==> src/rtl/rs_t1_pkg.sv <==
// Shared types and GF(2^8) helpers for the t=1 Reed-Solomon decoder.
// Field uses primitive polynomial 0x11D with alpha = 0x02.
package rs_t1_pkg;

    localparam int SYM_W = 8;
    localparam logic [8:0] GF_POLY = 9'h11D;

    typedef logic [SYM_W-1:0] sym_t;

    typedef enum logic [1:0] {
        ST_COLLECT,
        ST_SEARCH,
        ST_EMIT
    } state_t;

    function automatic sym_t gf_mul_alpha(input sym_t x);
        sym_t red;
        red = x[SYM_W-1] ? GF_POLY[SYM_W-1:0] : '0;
        return {x[SYM_W-2:0], 1'b0} ^ red;
    endfunction

endpackage

==> src/rtl/rs_t1_decoder_if.sv <==
// Symbol stream in, corrected data stream out, plus frame status.
// The decoder takes the slave side; the producer/consumer the master side.
interface rs_t1_decoder_if;
    import rs_t1_pkg::*;

    logic in_valid;
    logic in_ready;
    sym_t in_sym;
    logic out_valid;
    logic out_ready;
    sym_t out_sym;
    logic out_last;
    logic err_detected;
    logic err_corrected;
    logic err_uncorrectable;

    modport master (
        output in_valid, in_sym, out_ready,
        input  in_ready, out_valid, out_sym, out_last,
        input  err_detected, err_corrected, err_uncorrectable
    );

    modport slave (
        input  in_valid, in_sym, out_ready,
        output in_ready, out_valid, out_sym, out_last,
        output err_detected, err_corrected, err_uncorrectable
    );

endinterface

==> src/rtl/rs_frame_buffer.sv <==
// Holds one received codeword; written while collecting, read while emitting.
// Contents are always fully rewritten before being read, so no reset.
module rs_frame_buffer
    import rs_t1_pkg::*;
#(
    parameter int N  = 16,
    parameter int AW = $clog2(N)
) (
    input  logic          clk,
    input  logic          we,
    input  logic [AW-1:0] waddr,
    input  sym_t          wdata,
    input  logic [AW-1:0] raddr,
    output sym_t          rdata
);

    sym_t mem [N];

    // Single write port, one symbol per accepted input.
    always_ff @(posedge clk) begin
        if (we) mem[waddr] <= wdata;
    end

    assign rdata = mem[raddr];

endmodule

==> src/rtl/rs_t1_decoder.sv <==
// Symbol-serial t=1 RS decoder: collect + syndromes, sequential
// error-position search, then stream out corrected data symbols.
module rs_t1_decoder
    import rs_t1_pkg::*;
#(
    parameter int N = 16
) (
    input  logic             clk,
    input  logic             rst_n,
    rs_t1_decoder_if.slave   bus
);

    localparam int K  = N - 2;
    localparam int AW = $clog2(N);
    localparam logic [7:0] LAST_IDX  = 8'(N - 1);
    localparam logic [7:0] LAST_DATA = 8'(K - 1);

    state_t     state_q, state_d;
    logic [7:0] idx_q, j_q, p_q;
    sym_t       s0_q, s1_q, t_q;
    logic       det_q, cor_q, unc_q;

    logic exit_search;
    logic nx_det, nx_cor, nx_unc;
    logic in_fire, out_fire;
    logic fix;
    sym_t rd_data;

    assign in_fire  = bus.in_valid && bus.in_ready;
    assign out_fire = bus.out_valid && bus.out_ready;

    rs_frame_buffer #(.N(N), .AW(AW)) u_buf (
        .clk   (clk),
        .we    (in_fire),
        .waddr (idx_q[AW-1:0]),
        .wdata (bus.in_sym),
        .raddr (j_q[AW-1:0]),
        .rdata (rd_data)
    );

    // Next state and the status produced when the search finishes.
    always_comb begin
        state_d     = state_q;
        exit_search = 1'b0;
        nx_det      = 1'b0;
        nx_cor      = 1'b0;
        nx_unc      = 1'b0;
        unique case (state_q)
            ST_COLLECT: begin
                if (in_fire && idx_q == LAST_IDX) state_d = ST_SEARCH;
            end
            ST_SEARCH: begin
                if (s0_q == '0 && s1_q == '0) begin
                    exit_search = 1'b1;
                end else if (s0_q == '0 || s1_q == '0) begin
                    exit_search = 1'b1;
                    nx_det      = 1'b1;
                    nx_unc      = 1'b1;
                end else if (t_q == s1_q) begin
                    exit_search = 1'b1;
                    nx_det      = 1'b1;
                    nx_cor      = 1'b1;
                end else if (p_q == LAST_IDX) begin
                    exit_search = 1'b1;
                    nx_det      = 1'b1;
                    nx_unc      = 1'b1;
                end
                if (exit_search) state_d = ST_EMIT;
            end
            ST_EMIT: begin
                if (out_fire && j_q == LAST_DATA) state_d = ST_COLLECT;
            end
            default: state_d = ST_COLLECT;
        endcase
    end

    // State, syndromes, search registers, emit index and frame status.
    always_ff @(posedge clk or negedge rst_n) begin
        if (!rst_n) begin
            state_q <= ST_COLLECT;
            idx_q   <= '0;
            j_q     <= '0;
            p_q     <= '0;
            s0_q    <= '0;
            s1_q    <= '0;
            t_q     <= '0;
            det_q   <= 1'b0;
            cor_q   <= 1'b0;
            unc_q   <= 1'b0;
        end else begin
            state_q <= state_d;
            if (in_fire) begin
                s0_q <= s0_q ^ bus.in_sym;
                s1_q <= gf_mul_alpha(s1_q) ^ bus.in_sym;
                if (idx_q == LAST_IDX) begin
                    idx_q <= '0;
                    p_q   <= '0;
                    t_q   <= s0_q ^ bus.in_sym;
                end else begin
                    idx_q <= idx_q + 8'd1;
                end
            end
            if (state_q == ST_SEARCH) begin
                if (exit_search) begin
                    det_q <= nx_det;
                    cor_q <= nx_cor;
                    unc_q <= nx_unc;
                end else begin
                    p_q <= p_q + 8'd1;
                    t_q <= gf_mul_alpha(t_q);
                end
            end
            if (out_fire) begin
                if (j_q == LAST_DATA) begin
                    j_q  <= '0;
                    s0_q <= '0;
                    s1_q <= '0;
                end else begin
                    j_q <= j_q + 8'd1;
                end
            end
        end
    end

    // Degree p maps to buffer index N-1-p; parity positions never match j.
    assign fix = cor_q && (j_q == (LAST_IDX - p_q));

    assign bus.in_ready          = (state_q == ST_COLLECT);
    assign bus.out_valid         = (state_q == ST_EMIT);
    assign bus.out_sym           = bus.out_valid ? (rd_data ^ (fix ? s0_q : '0)) : '0;
    assign bus.out_last          = bus.out_valid && (j_q == LAST_DATA);
    assign bus.err_detected      = det_q;
    assign bus.err_corrected     = cor_q;
    assign bus.err_uncorrectable = unc_q;

endmodule

==> src/flat_wrapper.sv <==
// flat-port wrapper written by rule: the top's interface ports become plain ports
module rs_t1_decoder_flat import rs_t1_pkg::*;
#(
    parameter int N = 16
)
  (clk, rst_n, bus_in_valid, bus_in_sym, bus_out_ready, bus_in_ready, bus_out_valid, bus_out_sym, bus_out_last, bus_err_detected, bus_err_corrected, bus_err_uncorrectable);
  rs_t1_decoder_if bus_i ();
  input  logic clk;
  input  logic rst_n;
  input wire logic [$bits(bus_i.in_valid)-1:0] bus_in_valid;
  input wire logic [$bits(bus_i.in_sym)-1:0] bus_in_sym;
  input wire logic [$bits(bus_i.out_ready)-1:0] bus_out_ready;
  output wire logic [$bits(bus_i.in_ready)-1:0] bus_in_ready;
  output wire logic [$bits(bus_i.out_valid)-1:0] bus_out_valid;
  output wire logic [$bits(bus_i.out_sym)-1:0] bus_out_sym;
  output wire logic [$bits(bus_i.out_last)-1:0] bus_out_last;
  output wire logic [$bits(bus_i.err_detected)-1:0] bus_err_detected;
  output wire logic [$bits(bus_i.err_corrected)-1:0] bus_err_corrected;
  output wire logic [$bits(bus_i.err_uncorrectable)-1:0] bus_err_uncorrectable;
  assign bus_i.in_valid = bus_in_valid;
  assign bus_i.in_sym = bus_in_sym;
  assign bus_i.out_ready = bus_out_ready;
  assign bus_in_ready = bus_i.in_ready;
  assign bus_out_valid = bus_i.out_valid;
  assign bus_out_sym = bus_i.out_sym;
  assign bus_out_last = bus_i.out_last;
  assign bus_err_detected = bus_i.err_detected;
  assign bus_err_corrected = bus_i.err_corrected;
  assign bus_err_uncorrectable = bus_i.err_uncorrectable;
  rs_t1_decoder #(.N(N)) u_core (.clk(clk), .rst_n(rst_n), .bus(bus_i));
endmodule
==> config.mk <==
export PLATFORM = ihp-sg13g2
export DESIGN_NAME = rs_t1_decoder_flat
export DESIGN_NICKNAME = d
export VERILOG_FILES = /design/src/rtl/rs_t1_pkg.sv /design/src/rtl/rs_t1_decoder_if.sv /design/src/rtl/rs_frame_buffer.sv /design/src/rtl/rs_t1_decoder.sv /design/src/flat_wrapper.sv
export SDC_FILE = /design/constraint.sdc
export NUM_CORES = 1
export LEC_CHECK = 0
export BUFFER_PORTS_ARGS = -buffer_cell sg13g2_buf_2
export CORE_ASPECT_RATIO = 1.2
export CORE_MARGIN = 25
export CORE_UTILIZATION = 42
export DETAILED_ROUTE_END_ITERATION = 8
export PLACE_DENSITY = 0.59
export RECOVER_POWER = 25
export SKIP_LAST_GASP = 1
export SYNTH_ARGS = -nofsm -noshare
export SYNTH_HDL_FRONTEND = slang
export SYNTH_HIERARCHICAL = 1
export SYNTH_SLANG_ARGS = --single-unit
==> constraint.sdc <==
create_clock -name clk -period 2.7 [get_ports clk]
set_input_delay 0.135 -clock clk [delete_from_list [all_inputs] [get_ports clk]]
set_output_delay 0.135 -clock clk [all_outputs]
set_load 0.05 [all_outputs]
==> results of run 1 <==
## sequential cells by signal, summed over array words and instances (netlist names)
| register | cells |
|---|---|
| u_core/u_buf/mem | 128 |
| u_core/idx_q | 8 |
| u_core/j_q | 8 |
| u_core/p_q | 8 |
| u_core/s0_q | 8 |
| u_core/s1_q | 8 |
| u_core/t_q | 8 |
| u_core/state_q | 2 |
| u_core/bus.err_corrected | 1 |
| u_core/bus.err_detected | 1 |
| u_core/bus.err_uncorrectable | 1 |
## layout by cell type (no fill, tap or decap), types with 7 or more instances in the layout
master / netlist / routed
dfrbpq_1: 181 / 181
mux2_1: 153 / 153
tiehi: 1 / 128
buf_1: 24 / 65
nor2_1: 46 / 46
nand2_1: 45 / 45
xor2_1: 34 / 34
buf_8: 14 / 33
mux4_1: 32 / 32
inv_1: 14 / 26
xnor2_1: 24 / 24
buf_2: 10 / 21
nor4_1: 17 / 18
a22oi_1: 17 / 17
buf_16: 1 / 16
and2_1: 12 / 12
nand3_1: 9 / 9
o21ai_1: 8 / 8
mux2_2: 8 / 8
nor2b_1: 7 / 7
nand2b_1: 7 / 7
## how the worst max path moves through the flow
stage	startpoint	endpoint	depth (start not counted)
after CTS	u_core/j_q[2]$_DFFE_PN0P_	bus_out_sym[2]	8
after global placement	u_core/j_q[2]$_DFFE_PN0P_	bus_out_sym[2]	8
after floorplan	u_core/state_q[0]$_DFFE_PN0P_	u_core/u_buf/mem[10][0]$_DFFE_PP_	9
final	u_core/j_q[2]$_DFFE_PN0P_	bus_out_sym[2]	8
after detailed placement	u_core/j_q[2]$_DFFE_PN0P_	bus_out_sym[2]	8
after global routing	u_core/j_q[2]$_DFFE_PN0P_	bus_out_sym[2]	8
## layout make-up
class                   count  area share, %
clock buffers              49           7.85
clock inverters            11          0.312
inverters                  15          0.426
multi-input cells         467           36.6
flip-flops and latches    181           46.3
tie cells                 128           4.85
repair buffers             89           3.71
## layer usage
| metal | vias up | part of all wire (%) | global-route usage (%) | routed length, um |
|---|---|---|---|---|
| Metal5 | - | 0 | 0 | 0 |
| Metal4 | 0 | 3.7 | 0.256 | 1140 |
| Metal3 | 107 | 41 | 9.59 | 12700 |
| Metal1 | 3036 | - | - | - |
| Metal2 | 2726 | 55 | 17.2 | 17000 |
## cells by family after synthesis
| group | count (synthesis) | synth area share [%] |
|---|---|---|
| AND/OR/NAND/NOR | 178 | 9.62 |
| AO/OA/AOI/OAI | 38 | 2.45 |
| multiplexers | 193 | 24.7 |
| other | 1 | 0.0432 |
| XOR/XNOR | 58 | 5.01 |
| buffers and inverters | 76 | 5.35 |
| flip-flops | 181 | 52.8 |
## critical path, delay by kind of cell (launching register included)
family | cells | cell delay [ns]
AOI/OAI and AO/OA | 1 | 0.12
buffers and inverters | 3 | 0.74
DFF | 1 | 0.32
muxes | 2 | 0.44
and+or+nand+nor | 2 | 0.21
## Yosys cell counts (all sizes together)
cell	instances	area share, %
dfrbpq	181	53
mux2	161	17
buf	61	4.9
nand2	47	2.1
nor2	46	2.0
xor2	34	2.9
mux4	32	7.3
xnor2	24	2.1
nor4	20	1.5
a22oi	17	1.1
inv	15	0.50
and2	12	0.65
nor3	10	0.71
nand3	9	0.49
o21ai	8	0.43
a21oi	7	0.41
nand2b	7	0.38
nor2b	7	0.38
and4	6	0.52
a221oi	5	0.43
nand4	5	0.32
nand3b	3	0.23
or2	3	0.16
and3	2	0.15
a21o	1	0.076
or4	1	0.086
tiehi	1	0.043
## power breakdown
group          switching, uW  internal (uW)
Clock                    862           1770
Combinational            983           1210
Sequential               377           4570
## per-stage QoR
step	instance area, sq um	utilization, %	power (uW)
global route	19200	48.9	10200
CTS	19200	48.9	9830
finish	19200	48.9	9770
floorplan	17700	-	6680
detailed placement	17600	44.8	7180
global placement	17600	44.8	7100
==> key figures, run 1 <==
Synthesis
  – Post-synthesis sequential area ratio: 52.8%
  – Ys Warns: 5
  – #FFs+latches synth: 181
  – Mapped Area: 16800 sq um
  – Synth cell types: 37
  – Post-Syn Instances: 725
  – Syn Area/Cell: 23.2 sq um

Floorplanning
  – Initial Util: 42.9%
  – Tap cells: 0
  – IO Pins: 26
  – Row count: 57
  – Die W: 233 um
  – Die H: 269 um
  – Total core area: 39200 sq um
  – Die area: 62600 sq um

Clocking
  – Clock-pin slew on the worst setup and hold paths: 0.03 ns
  – Setup Fix Bufs, Post-CTS: 0
  – Htree depth: 5
  – Clock root cell: buf_8
  – PostCTS Resize Cnt: 0
  – Clock Latency Late Sink: 0.37 ns
  – CTS tree: done
  – Cts bufs inserted: 49
  – CTS sink count: about 180
  – Hold-fix buffers, CTS: 2
  – Clock buffer depth: 3

Layout
  – Sequential standard cell area: 8870 sq um
  – Area Growth Syn to Fin: 14.1%
  – Multi-input gate area: 7010 sq um
  – Antenna cells: 0
  – Final net count: 943
  – Post-route insts no fill: 940
  – FILL cells: 2148
  – Share of layout cells above drive strength 1: between 9 and 10%

Placement
  – Routability congestion estimate: between 0.4 and 0.5
  – Port bufs: 25
  – Dpl hpwl: 22.9 mm
  – Place WS: 0.693 ns
  – Placed Instances: 877

Routing
  – Detailed Route Iter0 Violations: 272
  – Antenna viol nets, final: 0
  – DR WL/cell: 32.8 um
  – Routed vias: 5869
  – DRC: 0
  – DRT Wirelength: approximately 31 mm
  – Vias per cell: 6.24
  – First drt pass iteration count: 4

Outcome
  – Violations in the final reports: fanout limit
  – Status: complete, but fails checks

GRT
  – Grt total ovfl: 0
  – Number of global-route vias before repair: 6249
  – First-pass GRT wire length: between 40 and 50 mm
  – Largest net degree at the start of global routing: 17
  – Total GRT Usage: 6.55%
  – Initial antenna violation count: 0

Hold path
  – Worst hold path type: in2reg
  – Worst Min Path Start: bus_in_sym[7]
  – Worst hold endpoint: u_core/u_buf/mem[7][7]$_DFFE_PP_
  – Hold depth: 2

STA
  – Slew @ Worst Pin: 0.706 ns
  – Final Hold Viols: 0
  – Setup Viol. Count Final: 0
  – Pins over their fanout limit: 1
  – Hold slack: roughly 0.019 ns
  – Worst rel slew slack: 71.8%
  – Setup slack after layout: 0.360 ns
  – Fraction of the cycle the final worst path needs: 86.7%
  – Worst clock skew: 0.00454 ns
  – Final TNS setup: 0 ns
  – Minimum clock period: 2.34 ns
  – RSZ-0062 raised after global routing: no
  – Max-slew violations: 0
  – Fmax: 427 MHz

Setup path
  – Crit path top cell by count: buf_1
  – CP Capture Type: output pin
  – Crit path max fanout: 8
  – FF-to-FF setup slack: 0.64 ns
  – Worst Setup Start Kind: register
  – Setup Crit Path Kind: reg2out
  – Worst path arrival time: 2.21 ns
  – Worst path max stage delay: 0.32 ns
  – Reg2Reg Depth: 7
  – Critical Path RT: approximately 2.6 ns
  – End of the worst register-to-register path: u_core/p_q[1]$_DFF_PN0_
  – Crit-path slowest cell: dfrbpq_1
  – Reg2reg start: u_core/idx_q[1]$_DFFE_PN0P_
  – Crit-path cells: buf_1, buf_1, mux4_1, a22oi_1, nand2_1, nor2_1, mux2_1, buf_2

Power
  – Lkg Pwr: 1.37 uW
  – Max IR drop VDD: 4370 uV
  – PD cells: between 500 and 600 nW/um^2

Job
  – Max_cap viols: 0
(Power assumes the default switching activity.)
==> inputs of run 2 (changes only) <==
Settings changed: GPL_TIMING_DRIVEN set to 0.
Clock period 2.7 ns to 2.5 ns, I/O delays scaled along.
==> key figures, run 2 (synthesis results as in run 1) <==
Outcome
  – Status: complete, but fails checks
  – Violations in the final reports: fanout limit

Floorplanning
  – IO Pins: 26
  – Total core area: 39200 sq um
  – Die area: 62600 sq um
  – Initial Util: a little over two fifths
  – Die W: 233 um
  – Tap cells: 0
  – Die H: 269 um
  – Row count: between 50 and 60

Placement
  – Routability congestion estimate: 0.490
  – Placed Instances: 912
  – Placement-stage cell area: between 15000 and 20000 sq um
  – Dpl hpwl: around 23 mm
  – Port bufs: 24

STA
  – Pins over their fanout limit: 1
  – Max-slew violations: 0
  – Fraction of the cycle the final worst path needs: 93.5%
  – Final Hold Viols: 0
  – Fmax: approximately 430 MHz
  – RSZ-0062 raised after global routing: yes
  – Setup Viol. Count Final: 0
  – Worst rel slew slack: 81.4%
  – Worst clock skew: 0.00391 ns
  – Slew @ Worst Pin: 0.467 ns
  – Minimum clock period: 2.34 ns

Routing
  – DRT Wirelength: 30.9 mm
  – DR WL Metal4: 843 um
  – Wl on Metal2: 17.0 mm
  – Detailed Route Iter0 Violations: 267
  – First drt pass iteration count: 5
  – Metal3 wire length: between 10 and 15 mm
  – DRC: 0
  – DR WL/cell: 31.7 um
  – Antenna viol nets, final: 0
  – Vias per cell: 6.09
  – Routed vias: 5939

Setup path
  – Crit path max fanout: 8
  – Stages on worst setup path: 9
  – Crit-path slowest cell: buf_1
  – Setup Crit Path Kind: reg2out
  – Critical Path RT: 2.38 ns
  – Critical Path Source: u_core/j_q[2]$_DFFE_PN0P_
  – Worst path max stage delay: 0.37 ns
  – CP Capture Type: output pin
  – End of the worst register-to-register path: u_core/p_q[2]$_DFF_PN0_
  – Reg2Reg Depth: 9
  – Crit path to: bus_out_sym[1]
  – FF-to-FF setup slack: about 0.58 ns
  – CP top delay family: buffers and inverters
  – Worst path arrival time: approximately 2.2 ns
  – Crit path buffers/inverters: 4
  – Reg2reg start: u_core/state_q[0]$_DFFE_PN0P_
  – Worst Setup Start Kind: register
  – Crit-path cells: buf_4, buf_8, buf_1, mux4_1, a22oi_1, nand2_1, nor2_1, mux2_1, buf_2

Layout
  – Most frequent cells in the layout: 181 x dfrbpq_1, 153 x mux2_1, 128 x tiehi
  – Most common cell after layout, fill and taps aside: dfrbpq_1
  – Post-route insts no fill: ~980
  – Number of flip-flops under the largest register name: 128
  – Share of layout cells above drive strength 1: 13.0%
  – Antenna cells: 0
  – Final net count: 979
  – Largest Register: u_core/u_buf/mem
  – Post-route cell area: 19800 sq um
  – Area Growth Syn to Fin: 18.0%
  – Fin util: between 50% and 60%

Clocking
  – Clock root cell: buf_8
  – Clock buffer depth: 3
  – Cts bufs inserted: 49
  – Clock Latency Late Sink: 0.37 ns
  – CTS sink count: around 180
  – Clock-pin slew on the worst setup and hold paths: 0.03 ns
  – CTS tree: done
  – Htree depth: 5

GRT
  – First-pass GRT wire length: 46.4 mm
  – Grt total ovfl: 0
  – Largest net degree at the start of global routing: 17
  – Number of global-route vias before repair: 6254
  – Total GRT Usage: 6.60%
  – Initial antenna violation count: 0

Hold path
  – Worst hold path type: in2reg
  – Worst Min Path Start: bus_in_sym[7]

Power
  – Total power: between 10000 and 15000 uW
  – PD cells: 540 nW/um^2
  – Lkg Pwr: around 1.3 uW
  – Max IR drop VDD: 9760 uV

Job
  – Max_cap viols: 0
-- run 2: cell types whose count changed in the layout (fill, tap and decap cells not counted) --
cell           delta
buf_1             -4
buf_2            +12
dlygate4sd3_1     +1
inv_1             -1
inv_2             +1
buf_16            +1
buf_4            +12
buf_8            +14
-- run 2: final cells by class --
cell class,count,area [sq um]
clock buffers,49,1500
fillers,2121,19400
repair buffers,64,543
clock inverters,11,59.9
inverters,15,83.5
multi-input cells,467,7010
plain buffers,61,815
flip-flops and latches,181,8870
tie cells,128,929
-- run 2: where the power goes --
| part | switching [uW] | internal [uW] |
|---|---|---|
| registers | 370 | 4940 |
| clock network | 935 | 1910 |
| logic | 1110 | 1440 |
-- run 2: timing repair --
action                                  CTS  global route
hold buffers                              4             0
setup buffers                             0             0
endpoints found under the setup margin    0             7
hold endpoints to repair                  5             0
gates resized for setup                   0             3
-- run 2: worst reg2reg max path, delay by kind of cell (launching register included) --
kind	cells	stage delay (ns)
mux	1	0.13
flops	1	0.20
simple gates	4	0.82
buf+inv	4	0.63
-- run 2: per-stage QoR --
step / hold WS (ns) / TNS [ns] / setup slack [ns]
2_1_floorplan: 0.222 / 0 / 0.846
3_3_place_gp: 0.273 / 0 / 0.618
3_5_place_dp: 0.275 / 0 / 0.435
4_1_cts: 0.00418 / 0 / 0.0212
5_1_grt: 0.0225 / -0.0294 / -0.0294
6_report: 0.0340 / 0 / 0.164
-- run 2: routing by layer --
layer   track usage [%]  vias to the layer above  part of all wire, %
Metal5                0                        -                 0.15
Metal4           0.0138                        3                  2.7
Metal3             10.0                      104                   42
Metal2             17.1                     2704                   55
Metal1                -                     3128                    -
-- run 2: how the worst min path moves through the flow --
stage / slack [ns] / endpoint / depth (start not counted)
floorplan: 0.22 / u_core/bus.err_corrected$_DFFE_PN0P_ / 0
global placement: 0.27 / u_core/idx_q[7]$_DFFE_PN0P_ / 1
detailed placement: 0.28 / u_core/idx_q[7]$_DFFE_PN0P_ / 1
CTS: 0.004 / u_core/idx_q[4]$_DFFE_PN0P_ / 5
global route: 0.02 / u_core/s0_q[4]$_DFF_PN0_ / 4
finish: 0.03 / u_core/s1_q[7]$_DFF_PN0_ / 3
==> inputs of run 3 (changes only) <==
Settings changed: ABC_AREA set to 1.
==> key figures, run 3 <==
Power
  – PD cells: 588 nW/um^2
  – Lkg Pwr: 1.34 uW
  – Max IR drop VDD: a little under 9000 uV

Synthesis
  – #FFs+latches synth: 181
  – Top post-synthesis cells by count: 269 x nand2_1, 181 x dfrbpq_1, 126 x o21ai_1, 96 x nand3_1, 84 x inv_1
  – Post-synthesis sequential area ratio: 51.1%
  – Synth cell types: 34
  – Mapped Area: 17400 sq um
  – Ranking of synthesized cells by area: dfrbpq_1 51%, nand2_1 11%, o21ai_1 6.6%
  – Prevailing post-synth register cell: dfrbpq_1
  – Dominant cell type by area after synthesis: dfrbpq_1
  – Post-Syn Instances: 1152
  – Syn Area/Cell: about 15 sq um
  – Ys Warns: 5
  – Most numerous cell in the Yosys netlist: nand2_1
  – Top-area cell type share of the netlist area: approximately 51%

GRT
  – Initial antenna violation count: 0
  – Number of global-route vias before repair: 8390
  – First-pass GRT wire length: 62.3 mm
  – Total GRT Usage: 8.79%
  – Largest net degree at the start of global routing: 17
  – Grt total ovfl: 0

STA
  – Slew @ Worst Pin: about 0.53 ns
  – Max-slew violations: 0
  – Fraction of the cycle the final worst path needs: 93.4%
  – Final TNS setup: 0 ns
  – Fmax: 428 MHz
  – Final Hold Viols: 0
  – Minimum clock period: 2.34 ns
  – Worst rel slew slack: 78.8%
  – RSZ-0062 raised after global routing: no
  – Pins over their fanout limit: 1
  – Setup Viol. Count Final: 0
  – Worst clock skew: 0.00491 ns

Clocking
  – Clock-pin slew on the worst setup and hold paths: ~0.030 ns
  – Clock buffer depth: 3
  – Htree depth: 5
  – Cts bufs inserted: 49
  – Clock Latency Late Sink: ~0.38 ns
  – CTS sink count: 181
  – CTS tree: done
  – Clock root cell: buf_8

Setup path
  – Worst path max stage delay: approximately 0.23 ns
  – Critical Path RT: 2.38 ns
  – Worst path arrival time: 2.21 ns
  – Setup Crit Path Kind: reg2out
  – Crit path buffers/inverters: 6
  – Crit-path slowest cell: dfrbpq_1
  – Crit path max fanout: 8
  – CP Capture Type: output pin
  – Worst Setup Start Kind: register
  – Stages on worst setup path: 13
  – CP top delay family: buffers and inverters
  – Crit path top cell by count: buf_2
  – Reg2Reg Depth: 11
  – Crit-path cells: buf_2, buf_4, buf_2, buf_2, buf_1, nand3_1, nand3_1, nand3_1, nand2_1, nand4_1, nand2_1, nor2_1, buf_2

Layout
  – Most common cell after layout, fill and taps aside: nand2_1
  – Antenna cells: 0
  – Largest Register: u_core/u_buf/mem
  – Most frequent cells in the layout: 271 x nand2_1, 181 x dfrbpq_1, 128 x tiehi
  – Share of layout cells above drive strength 1: a little under an eighth
  – Number of flip-flops under the largest register name: 128
  – Final net count: between 1000 and 1500
  – FILL cells: 2381
  – Post-route cell area: 20700 sq um
  – Post-route insts no fill: 1438
  – Area Growth Syn to Fin: 19.2%

Routing
  – First drt pass iteration count: 5
  – Antenna viol nets, final: 0
  – DRT Wirelength: 41.5 mm
  – DRC: 0
  – Routed vias: between 8000 and 9000
  – DR WL/cell: about 29 um
  – Vias per cell: 5.98
  – Detailed Route Iter0 Violations: 588

Floorplanning
  – Die area: 64300 sq um
  – Tap cells: 0
  – Total core area: 40500 sq um
  – Initial Util: a little over two fifths
  – IO Pins: 26
  – Row count: 58
  – Die H: 273 um
  – Die W: between 200 and 250 um

Hold path
  – Worst hold path type: in2reg
  – Hold depth: 3

Placement
  – Placement-stage cell area: 19000 sq um
  – Dpl hpwl: 32.3 mm
  – Port bufs: 25
  – Routability congestion estimate: roughly 0.49
  – Placed Instances: 1369

Outcome
  – Violations in the final reports: fanout limit
  – Status: complete, but fails checks

Job
  – Max_cap viols: 0
-- run 3: changes by cell type after synthesis, sizes merged, moves of 11 or more --
| cell | before | now |
|---|---|---|
| a21oi | 7 | 58 |
| o21ai | 8 | 126 |
| nand3 | 9 | 96 |
| xor2 | 34 | 15 |
| nand2b | 7 | 54 |
| nand2 | 47 | 290 |
| nor2 | 46 | 94 |
| inv | 15 | 89 |
| mux2 | 161 | 1 |
| nor4 | 20 | 2 |
| a22oi | 17 | 4 |
| mux4 | 32 | 0 |
| and2 | 12 | 1 |
-- run 3: report_power, final --
part | total (uW) | switching [uW] | internal (uW)
Clock | 2870 | 953 | 1910
Sequential | 6270 | 569 | 5700
Combinational | 3040 | 1810 | 1220
Total | 12200 | 3340 | 8840
-- run 3: cell type report --
type                       instances  area (sq um)  area share [%]
buffer                            62           758            3.66
timing repair buffer              99           858            4.15
tie                              128           929            4.49
clock buffer                      49          1500            7.27
sequential                       181          8870            42.8
multi-input combinational        819          7210            34.9
clock inverter                    11          59.9           0.289
inverter                          89           504            2.44
-- run 3: what timing repair did --
action                                 CTS  global route
setup endpoints to repair                0             8
gates resized for setup                  0            12
endpoints found under the hold margin   15             0
setup buffers                            0             0
hold buffers                             9             0
-- run 3: stage by stage --
| stage | hold WS, ns | power (uW) | setup slack [ns] | utilization, % |
|---|---|---|---|---|
| after floorplan | 0.208 | 8280 | 0.994 | - |
| after global placement | 0.271 | 9120 | 0.625 | 45.7 |
| after detailed placement | 0.278 | 9290 | 0.452 | 46.9 |
| after CTS | 0.0327 | 12200 | 0.0420 | 51.1 |
| after global routing | 0.0471 | 12800 | 0.00244 | 51.1 |
| final | 0.0507 | 12200 | 0.165 | 51.1 |
-- run 3: metal layers --
metal,up-vias,routed length (um),track usage [%]
Metal5,-,29,0
Metal4,6,2460,0.328
Metal2,3977,21200,22.5
Metal1,4323,-,-
Metal3,291,17800,13.4
-- run 3: worst paths after layout --
path / start / to / slack, ns
setup / recovery: u_core/j_q[0]$_DFFE_PN0P_ / bus_out_sym[5] / 0.16
setup reg to reg: u_core/state_q[0]$_DFFE_PN0P_ / u_core/u_buf/mem[8][3]$_DFFE_PP_ / 0.43
hold reg to reg: u_core/idx_q[7]$_DFFE_PN0P_ / u_core/idx_q[7]$_DFFE_PN0P_ / 0.28
min in group asynchronous: rst_n / u_core/s0_q[6]$_DFF_PN0_ / 0.13
max in group asynchronous: rst_n / u_core/j_q[1]$_DFFE_PN0P_ / 1.69
hold / removal: bus_in_sym[4] / u_core/s1_q[4]$_DFF_PN0_ / 0.05
-- run 3: kinds of logic (layout without fill, tap and decap cells) --
logic type,count (synthesis),count (layout),share of synthesized area (%)
AO/OA/AOI/OAI,196,196,10.6
XOR/XNOR,44,44,3.68
buffers and inverters,151,310,7.27
flip-flops,181,181,51.1
multiplexers,1,1,0.104
other,1,128,0.0418
AND/OR/NAND/NOR,578,578,27.3
-- run 3: worst min-delay path: cells and delay by family --
family / cells / cell delay [ns]
xor+xnor: 1 / 0.10
buf+inv: 1 / 0.09
compound gates: 1 / 0.08
